==> src/rtl/mc_ctrl_pkg.sv <==
// Shared constants for the multicycle RV32I control unit: opcodes, FSM state codes,
// datapath mux selects, ALU/immediate encodings and fault codes.
package mc_ctrl_pkg;

    localparam logic [6:0] OP_LOAD   = 7'b0000011;
    localparam logic [6:0] OP_STORE  = 7'b0100011;
    localparam logic [6:0] OP_RTYPE  = 7'b0110011;
    localparam logic [6:0] OP_ITYPE  = 7'b0010011;
    localparam logic [6:0] OP_BRANCH = 7'b1100011;
    localparam logic [6:0] OP_JALR   = 7'b1100111;
    localparam logic [6:0] OP_JAL    = 7'b1101111;
    localparam logic [6:0] OP_LUI    = 7'b0110111;
    localparam logic [6:0] OP_AUIPC  = 7'b0010111;
    localparam logic [6:0] OP_HALT   = 7'b0000000;

    localparam logic [4:0] S_FETCH    = 5'd0;
    localparam logic [4:0] S_DECODE   = 5'd1;
    localparam logic [4:0] S_BRANCH   = 5'd2;
    localparam logic [4:0] S_MEMADR   = 5'd3;
    localparam logic [4:0] S_MEMREAD  = 5'd4;
    localparam logic [4:0] S_MEMWB    = 5'd5;
    localparam logic [4:0] S_MEMWRITE = 5'd6;
    localparam logic [4:0] S_EXECR    = 5'd7;
    localparam logic [4:0] S_EXECI    = 5'd8;
    localparam logic [4:0] S_ALUWB    = 5'd9;
    localparam logic [4:0] S_JALR_ADR = 5'd10;
    localparam logic [4:0] S_JAL_ADR  = 5'd11;
    localparam logic [4:0] S_JUMP     = 5'd12;
    localparam logic [4:0] S_LINKWB   = 5'd13;
    localparam logic [4:0] S_LUI      = 5'd14;
    localparam logic [4:0] S_AUIPC    = 5'd15;
    localparam logic [4:0] S_HALT     = 5'd16;
    localparam logic [4:0] S_FAULT    = 5'd17;

    localparam logic [2:0] ALU_ADD   = 3'b000;
    localparam logic [2:0] ALU_SUB   = 3'b001;
    localparam logic [2:0] ALU_AND   = 3'b010;
    localparam logic [2:0] ALU_OR    = 3'b011;
    localparam logic [2:0] ALU_PASSB = 3'b100;
    localparam logic [2:0] ALU_SLT   = 3'b101;
    localparam logic [2:0] ALU_SLTU  = 3'b110;
    localparam logic [2:0] ALU_XOR   = 3'b111;

    localparam logic [2:0] IMM_I = 3'b000;
    localparam logic [2:0] IMM_S = 3'b001;
    localparam logic [2:0] IMM_B = 3'b010;
    localparam logic [2:0] IMM_J = 3'b011;
    localparam logic [2:0] IMM_U = 3'b100;

    localparam logic [1:0] ERR_NONE    = 2'b00;
    localparam logic [1:0] ERR_ILLEGAL = 2'b01;
    localparam logic [1:0] ERR_MEM_TO  = 2'b10;

    localparam logic [1:0] SRCA_PC    = 2'b00;
    localparam logic [1:0] SRCA_OLDPC = 2'b01;
    localparam logic [1:0] SRCA_RS1   = 2'b10;
    localparam logic [1:0] SRCB_RS2   = 2'b00;
    localparam logic [1:0] SRCB_IMM   = 2'b01;
    localparam logic [1:0] SRCB_FOUR  = 2'b10;
    localparam logic [1:0] RES_ALUOUT = 2'b00;
    localparam logic [1:0] RES_DATA   = 2'b01;
    localparam logic [1:0] RES_ALURES = 2'b10;

    typedef enum logic [1:0] {
        ALUCLS_ADD,
        ALUCLS_SUB,
        ALUCLS_FUNC,
        ALUCLS_PASSB
    } alu_cls_t;

    // func3 010/011 are not branches in RV32I; they fall through as not-taken.
    function automatic logic branch_taken(input logic [2:0] func3, input logic zero,
                                          input logic lt, input logic ltu);
        case (func3)
            3'b000:  return zero;
            3'b001:  return !zero;
            3'b100:  return lt;
            3'b101:  return !lt;
            3'b110:  return ltu;
            3'b111:  return !ltu;
            default: return 1'b0;
        endcase
    endfunction

endpackage

==> src/rtl/mc_alu_decoder.sv <==
// Maps the FSM's ALU operation class plus instruction fields to an ALUControl code.
module mc_alu_decoder
    import mc_ctrl_pkg::*;
(
    input  alu_cls_t   alu_cls_i,
    input  logic [2:0] func3_i,
    input  logic [6:0] func7_i,
    input  logic [6:0] op_i,
    output logic [2:0] alu_ctrl_o
);

    always_comb begin
        alu_ctrl_o = ALU_ADD;
        case (alu_cls_i)
            ALUCLS_ADD:   alu_ctrl_o = ALU_ADD;
            ALUCLS_SUB:   alu_ctrl_o = ALU_SUB;
            ALUCLS_PASSB: alu_ctrl_o = ALU_PASSB;
            ALUCLS_FUNC: begin
                case (func3_i)
                    // Only R-type reads func7; addi with a stray bit 30 stays an add.
                    3'b000:  alu_ctrl_o = (op_i == OP_RTYPE && func7_i == 7'b0100000)
                                          ? ALU_SUB : ALU_ADD;
                    3'b111:  alu_ctrl_o = ALU_AND;
                    3'b110:  alu_ctrl_o = ALU_OR;
                    3'b100:  alu_ctrl_o = ALU_XOR;
                    3'b010:  alu_ctrl_o = ALU_SLT;
                    3'b011:  alu_ctrl_o = ALU_SLTU;
                    default: alu_ctrl_o = ALU_ADD;
                endcase
            end
            default: alu_ctrl_o = ALU_ADD;
        endcase
    end

endmodule

==> src/rtl/mc_control_unit_hs.sv <==
// Multicycle RV32I control FSM with memory ready handshake, bounded stall timeout and halt/fault.
// Optional MC_CTRL_PERF_EN adds retired-instruction and active-cycle counters.
//
// state    | meaning
// FETCH    | read instruction, PC+4 on mem_ready
// DECODE   | dispatch on opcode, precompute branch target
// BRANCH   | compare, PCWrite when taken
// MEMADR   | rs1+imm effective address
// MEMREAD  | load access, wait for mem_ready
// MEMWB    | write load data to rd
// MEMWRITE | store access, wait for mem_ready
// EXECR/I  | ALU op on rs2 / imm
// ALUWB    | write ALUOut to rd
// JALR/JAL | jump target into ALUOut
// JUMP     | PC <- target, ALU computes link
// LINKWB   | write link to rd
// LUI/AUIPC| upper immediate (+OldPC)
// HALT     | done, absorbing
// FAULT    | error + ErrCode, absorbing
module mc_control_unit_hs
    import mc_ctrl_pkg::*;
#(
    parameter int MEM_WAIT_MAX = 15,
    parameter int WAIT_CNT_W   = $clog2(MEM_WAIT_MAX + 1)
) (
    input  logic       clk,
    input  logic       rst,
    input  logic [6:0] op,
    input  logic [2:0] func3,
    input  logic [6:0] func7,
    input  logic       Zero,
    input  logic       lt,
    input  logic       ltu,
    input  logic       mem_ready,
    output logic       MemReq,
    output logic       AdrSrc,
    output logic       PCWrite,
    output logic       IRWrite,
    output logic       MemWrite,
    output logic       RegWrite,
    output logic [1:0] ResultSrc,
    output logic [1:0] ALUSrcA,
    output logic [1:0] ALUSrcB,
    output logic [2:0] ImmSrc,
    output logic [2:0] ALUControl,
    output logic       done,
    output logic       error,
    output logic [1:0] ErrCode
`ifdef MC_CTRL_PERF_EN
    ,
    output logic [31:0] InstRet,
    output logic [31:0] CycleCnt
`endif
);

    logic [4:0]            state_q, state_d;
    logic [1:0]            err_q, err_d;
    logic [WAIT_CNT_W-1:0] wait_q;
    logic                  timeout;
    alu_cls_t              alu_cls;

    assign timeout = (wait_q == WAIT_CNT_W'(MEM_WAIT_MAX));

    mc_alu_decoder u_alu_dec (
        .alu_cls_i (alu_cls),
        .func3_i   (func3),
        .func7_i   (func7),
        .op_i      (op),
        .alu_ctrl_o(ALUControl)
    );

    always_comb begin
        state_d   = state_q;
        err_d     = err_q;
        MemReq    = 1'b0;
        AdrSrc    = 1'b0;
        PCWrite   = 1'b0;
        IRWrite   = 1'b0;
        MemWrite  = 1'b0;
        RegWrite  = 1'b0;
        ResultSrc = RES_ALUOUT;
        ALUSrcA   = SRCA_PC;
        ALUSrcB   = SRCB_RS2;
        ImmSrc    = IMM_I;
        done      = 1'b0;
        error     = 1'b0;
        ErrCode   = ERR_NONE;
        alu_cls   = ALUCLS_ADD;
        case (state_q)
            S_FETCH: begin
                MemReq    = 1'b1;
                ALUSrcB   = SRCB_FOUR;
                ResultSrc = RES_ALURES;
                if (mem_ready) begin
                    IRWrite = 1'b1;
                    PCWrite = 1'b1;
                    state_d = S_DECODE;
                end else if (timeout) begin
                    state_d = S_FAULT;
                    err_d   = ERR_MEM_TO;
                end
            end
            S_DECODE: begin
                ALUSrcA = SRCA_OLDPC;
                ALUSrcB = SRCB_IMM;
                ImmSrc  = IMM_B;
                case (op)
                    OP_LOAD, OP_STORE: state_d = S_MEMADR;
                    OP_RTYPE:          state_d = S_EXECR;
                    OP_ITYPE:          state_d = S_EXECI;
                    OP_BRANCH:         state_d = S_BRANCH;
                    OP_JALR:           state_d = S_JALR_ADR;
                    OP_JAL:            state_d = S_JAL_ADR;
                    OP_LUI:            state_d = S_LUI;
                    OP_AUIPC:          state_d = S_AUIPC;
                    OP_HALT:           state_d = S_HALT;
                    default: begin
                        state_d = S_FAULT;
                        err_d   = ERR_ILLEGAL;
                    end
                endcase
            end
            S_BRANCH: begin
                ALUSrcA = SRCA_RS1;
                alu_cls = ALUCLS_SUB;
                PCWrite = branch_taken(func3, Zero, lt, ltu);
                state_d = S_FETCH;
            end
            S_MEMADR: begin
                ALUSrcA = SRCA_RS1;
                ALUSrcB = SRCB_IMM;
                ImmSrc  = (op == OP_STORE) ? IMM_S : IMM_I;
                state_d = (op == OP_STORE) ? S_MEMWRITE : S_MEMREAD;
            end
            S_MEMREAD, S_MEMWRITE: begin
                MemReq   = 1'b1;
                AdrSrc   = 1'b1;
                MemWrite = (state_q == S_MEMWRITE);
                if (mem_ready) begin
                    state_d = (state_q == S_MEMWRITE) ? S_FETCH : S_MEMWB;
                end else if (timeout) begin
                    state_d = S_FAULT;
                    err_d   = ERR_MEM_TO;
                end
            end
            S_MEMWB: begin
                ResultSrc = RES_DATA;
                RegWrite  = 1'b1;
                state_d   = S_FETCH;
            end
            S_EXECR, S_EXECI: begin
                ALUSrcA = SRCA_RS1;
                ALUSrcB = (state_q == S_EXECI) ? SRCB_IMM : SRCB_RS2;
                alu_cls = ALUCLS_FUNC;
                state_d = S_ALUWB;
            end
            S_ALUWB, S_LINKWB: begin
                RegWrite = 1'b1;
                state_d  = S_FETCH;
            end
            S_JALR_ADR: begin
                ALUSrcA = SRCA_RS1;
                ALUSrcB = SRCB_IMM;
                state_d = S_JUMP;
            end
            S_JAL_ADR: begin
                ALUSrcA = SRCA_OLDPC;
                ALUSrcB = SRCB_IMM;
                ImmSrc  = IMM_J;
                state_d = S_JUMP;
            end
            S_JUMP: begin
                PCWrite = 1'b1;
                ALUSrcA = SRCA_OLDPC;
                ALUSrcB = SRCB_FOUR;
                state_d = S_LINKWB;
            end
            S_LUI: begin
                ImmSrc  = IMM_U;
                ALUSrcB = SRCB_IMM;
                alu_cls = ALUCLS_PASSB;
                state_d = S_ALUWB;
            end
            S_AUIPC: begin
                ImmSrc  = IMM_U;
                ALUSrcA = SRCA_OLDPC;
                ALUSrcB = SRCB_IMM;
                state_d = S_ALUWB;
            end
            S_HALT:  done = 1'b1;
            S_FAULT: begin
                error   = 1'b1;
                ErrCode = err_q;
            end
            default: begin
                state_d = S_FAULT;
                err_d   = ERR_ILLEGAL;
            end
        endcase
    end

    // The wait counter restarts on every state change, so each access gets its own budget.
    always_ff @(posedge clk) begin
        if (rst) begin
            state_q <= S_FETCH;
            err_q   <= ERR_NONE;
            wait_q  <= '0;
        end else begin
            state_q <= state_d;
            err_q   <= err_d;
            if (state_d != state_q) begin
                wait_q <= '0;
            end else if (MemReq && !mem_ready) begin
                wait_q <= wait_q + WAIT_CNT_W'(1);
            end
        end
    end

`ifdef MC_CTRL_PERF_EN
    logic [31:0] inst_ret_q;
    logic [31:0] cycle_cnt_q;

    always_ff @(posedge clk) begin
        if (rst) begin
            inst_ret_q  <= '0;
            cycle_cnt_q <= '0;
        end else begin
            if (state_d == S_FETCH && state_q != S_FETCH) begin
                inst_ret_q <= inst_ret_q + 32'd1;
            end
            if (state_q != S_HALT && state_q != S_FAULT) begin
                cycle_cnt_q <= cycle_cnt_q + 32'd1;
            end
        end
    end

    assign InstRet  = inst_ret_q;
    assign CycleCnt = cycle_cnt_q;
`endif

endmodule

==> config.mk <==
export PLATFORM = ihp-sg13g2
export DESIGN_NAME = mc_control_unit_hs
export DESIGN_NICKNAME = d
export VERILOG_FILES = /design/src/rtl/mc_ctrl_pkg.sv /design/src/rtl/mc_alu_decoder.sv /design/src/rtl/mc_control_unit_hs.sv
export SDC_FILE = /design/constraint.sdc
export NUM_CORES = 1
export LEC_CHECK = 0
export BUFFER_PORTS_ARGS = -buffer_cell sg13g2_buf_4
export CAP_MARGIN = 0
export CORE_MARGIN = 24
export CORE_UTILIZATION = 50
export DETAILED_ROUTE_END_ITERATION = 16
export PLACE_DENSITY = 0.79
export SYNTH_ARGS = -nofsm -noshare
export SYNTH_HDL_FRONTEND = slang
export SYNTH_SLANG_ARGS = --single-unit
==> constraint.sdc <==
create_clock -name clk -period 1.43 [get_ports clk]
set_input_delay 0.143 -clock clk [delete_from_list [all_inputs] [get_ports clk]]
set_output_delay 0.143 -clock clk [all_outputs]
set_load 0.02 [all_outputs]
==> results_dict.tcl <==
set metrics [dict create \
    worstMarginPinSlew_ps 209 \
    first_pass_iters 4 \
    min_from "rst" \
    fin_crit_sh_pct 93.8 \
    totalWireLength_um 6520 \
    die_x_um 119 \
    whs_endpoint "err_q[1]$_SDFFE_PP0P_" \
    place_congestion 0.514 \
    synth_cell_types 34 \
    multi_input_area_um2 1800 \
    grt_max_degree 9 \
    cp_max_fo 7 \
    skew_ps 1.28 \
    h-tree-depth 1 \
    antenna_cells 0 \
    maxSlewHeadroom_pct 91.7 \
    final_common_cell "buf_4" \
    start_kind "flop" \
    route.detailed.drc 0 \
    drive_gt1_share_pct 22.6 \
    status "complete, no violations" \
    clk_pin_slew_worst_paths_ps 40 \
    clock_sinks 11 \
    antenna_left 0 \
    slew_violations 0 \
    worstPathRequired_ps 1290 \
    grt_pass1_wl_um 10500 \
    max_freq_ghz 0.745 \
    io_buffers 44 \
    worst_r2r_endpoint "wait_q[0]$_SDFFE_PP0P_" \
    place_ws_ps 2.36 \
    maxCapViolCount 0 \
    initial_core_util_pct 52.4 \
    cts_buffers 3 \
    hold_path_depth 2 \
    synthCells 216 \
    synth_ff_type "dfrbpq_1" \
    cts-root-buf "buf_4" \
    overflow 0 \
    track_usage_pct 6.35 \
    grt_pass1_vias 1732 \
    end_kind "output pin" \
    period_minus_slack_ps 1340 \
    drv_fanout 0 \
    dp_hpwl_um 5560 \
    vdd_drop_max_mv 2.46 \
    first_iter_violations 176 \
    vias 1753 \
    yosys_register_bits 11 \
    seq_area_frac_synth_pct 21.3 \
    cts_tree "done" \
    clock_latency_ps 170 \
    setup_violations 0 \
    tns_ps 0 \
    fin_nets 321 \
    worst_r2r_path_depth 7 \
    tap_cells 0 \
    io_pins 45 \
    routedWlPerCell_um 21.9 \
    mostFrequentLayoutCells "47 x buf_4, 29 x buf_1, 20 x nor2_1, 19 x nor3_1, 18 x o21ai_1" \
    critPathKind "reg -> out" \
    placeableCoreArea_um2 4830 \
    seq_area_um2 543 \
    fin_ws_ps 88.4 \
    yosysWarnings 1 \
    viasPerCell 5.90 \
    r2r_slack_ps 100 \
    powerDensity_nw_per_um2 400 \
    cts_hold_buf 0 \
    area_growth_syn_to_layout_pct 38.7 \
    worstPathArrival_ps 1200 \
    clockBufferDepth 2 \
    fill_cells 258 \
    avgSynthCellArea_um2 11.7 \
    reg2reg_from "state_q[0]$_SDFF_PP0_" \
    synth_area_um2 2530 \
    p_total_mw 1.40 \
    antenna_found_initial 0 \
    hold_violations 0 \
    worstHoldPathType "in -> reg" \
    rows 18 \
    p_leak_nw 104 \
    dieHeight_um 119 \
    fp.dieArea_um2 14200 \
]
routing by layer:
metal	global-route usage [%]	vias to the layer above	routed length (um)
Metal4	0	2	241
Metal2	16.3	768	3430
Metal1	-	923	-
Metal3	9.84	60	2830
Metal5	0	-	18
where the power goes:
group | switching, mW | internal, mW | total, mW
registers | 0.0257 | 0.469 | 0.495
clock network | 0.0647 | 0.0792 | 0.144
logic | 0.416 | 0.350 | 0.766
total | 0.506 | 0.898 | 1.40
synthesized netlist by cell type, types with 2 or more instances:
cell type | count | area, um2
nor2_1 | 22 | 160
nor3_1 | 21 | 191
o21ai_1 | 18 | 163
a21oi_1 | 14 | 127
inv_1 | 12 | 65.3
nand2b_1 | 12 | 109
dfrbpq_1 | 11 | 539
a22oi_1 | 10 | 108
nand2_1 | 10 | 72.6
nor2b_1 | 10 | 90.7
and2_1 | 9 | 81.6
nor4_1 | 7 | 76.2
nand3_1 | 6 | 54.4
and3_1 | 5 | 63.5
buf_4 | 5 | 72.6
or2_1 | 5 | 45.4
a21o_1 | 4 | 50.8
a221oi_1 | 4 | 58.1
buf_1 | 4 | 29.0
xnor2_1 | 4 | 58.1
buf_2 | 3 | 27.2
or4_1 | 3 | 43.5
xor2_1 | 3 | 43.5
mux2_1 | 2 | 36.3
nand3b_1 | 2 | 25.4
or3_1 | 2 | 25.4
worst max path at each step:
| stage | end | startpoint | slack [ps] | depth (start not counted) |
|---|---|---|---|---|
| 2_1_floorplan | wait_q[1]$_SDFFE_PP0P_ | state_q[4]$_SDFF_PP0_ | 180 | 8 |
| 3_3_place_gp | wait_q[2]$_SDFFE_PP0P_ | state_q[1]$_SDFF_PP0_ | 30 | 7 |
| 3_5_place_dp | wait_q[3]$_SDFFE_PP0P_ | state_q[1]$_SDFF_PP0_ | 2 | 7 |
| 4_1_cts | ALUSrcA[1] | state_q[3]$_SDFF_PP0_ | 9 | 9 |
| 5_1_grt | wait_q[3]$_SDFFE_PP0P_ | state_q[0]$_SDFF_PP0_ | -0.5 | 7 |
| 6_report | ALUSrcA[1] | state_q[3]$_SDFF_PP0_ | 90 | 9 |
sequential cells by signal, summed over array words and instances (netlist names):
signal / cells
state_q: 5
wait_q: 4
err_q: 2
kinds of logic (layout without fill, tap and decap cells):
family / Yosys count / after routing / share of synthesized area [%]
AOI/OAI and AO/OA: 50 / 50 / 20.0
xor gates and xnor gates: 7 / 7 / 4.01
buffers and inverters: 25 / 96 / 8.60
DFF: 11 / 11 / 21.3
muxes: 2 / 2 / 1.43
other: 1 / 11 / 0.287
and+or+nand+nor: 120 / 120 / 44.3
area by class of cell:
type,instances,share of cell area [%]
Inverter,12,1.91
Timing Repair Buffer,80,27.6
Sequential cell,11,15.4
Clock inverter,1,0.155
Multi-Input combinational cell,179,51.3
Clock buffer,3,1.24
Tie cell,11,2.27
what timing repair did:
item,4_1_cts,5_1_grt
pin swaps,1,3
setup endpoints to repair,4,9
resized for setup,0,11
setup buffers,1,3
metrics by stage:
stage | hold slack (ps) | area, um2 | cells | utilization (%)
2_1_floorplan | 196 | 2610 | 226 | -
3_3_place_gp | 294 | 3390 | 289 | 70.1
3_5_place_dp | 300 | 3390 | 289 | 70.1
4_1_cts | 122 | 3450 | 294 | 71.3
5_1_grt | 118 | 3510 | 297 | 72.7
6_report | 121 | 3510 | 297 | 72.7
worst max-delay path: stages, from the launching register on:
cell and delay, ps:
dfrbpq_2 220, buf_8 100, buf_8 80, buf_2 90, inv_1 50, buf_1 120, nor2_1 100, a21oi_1 60
nor3_2 100, buf_4 120
Note: power is estimated with default switching activity, not from simulation.
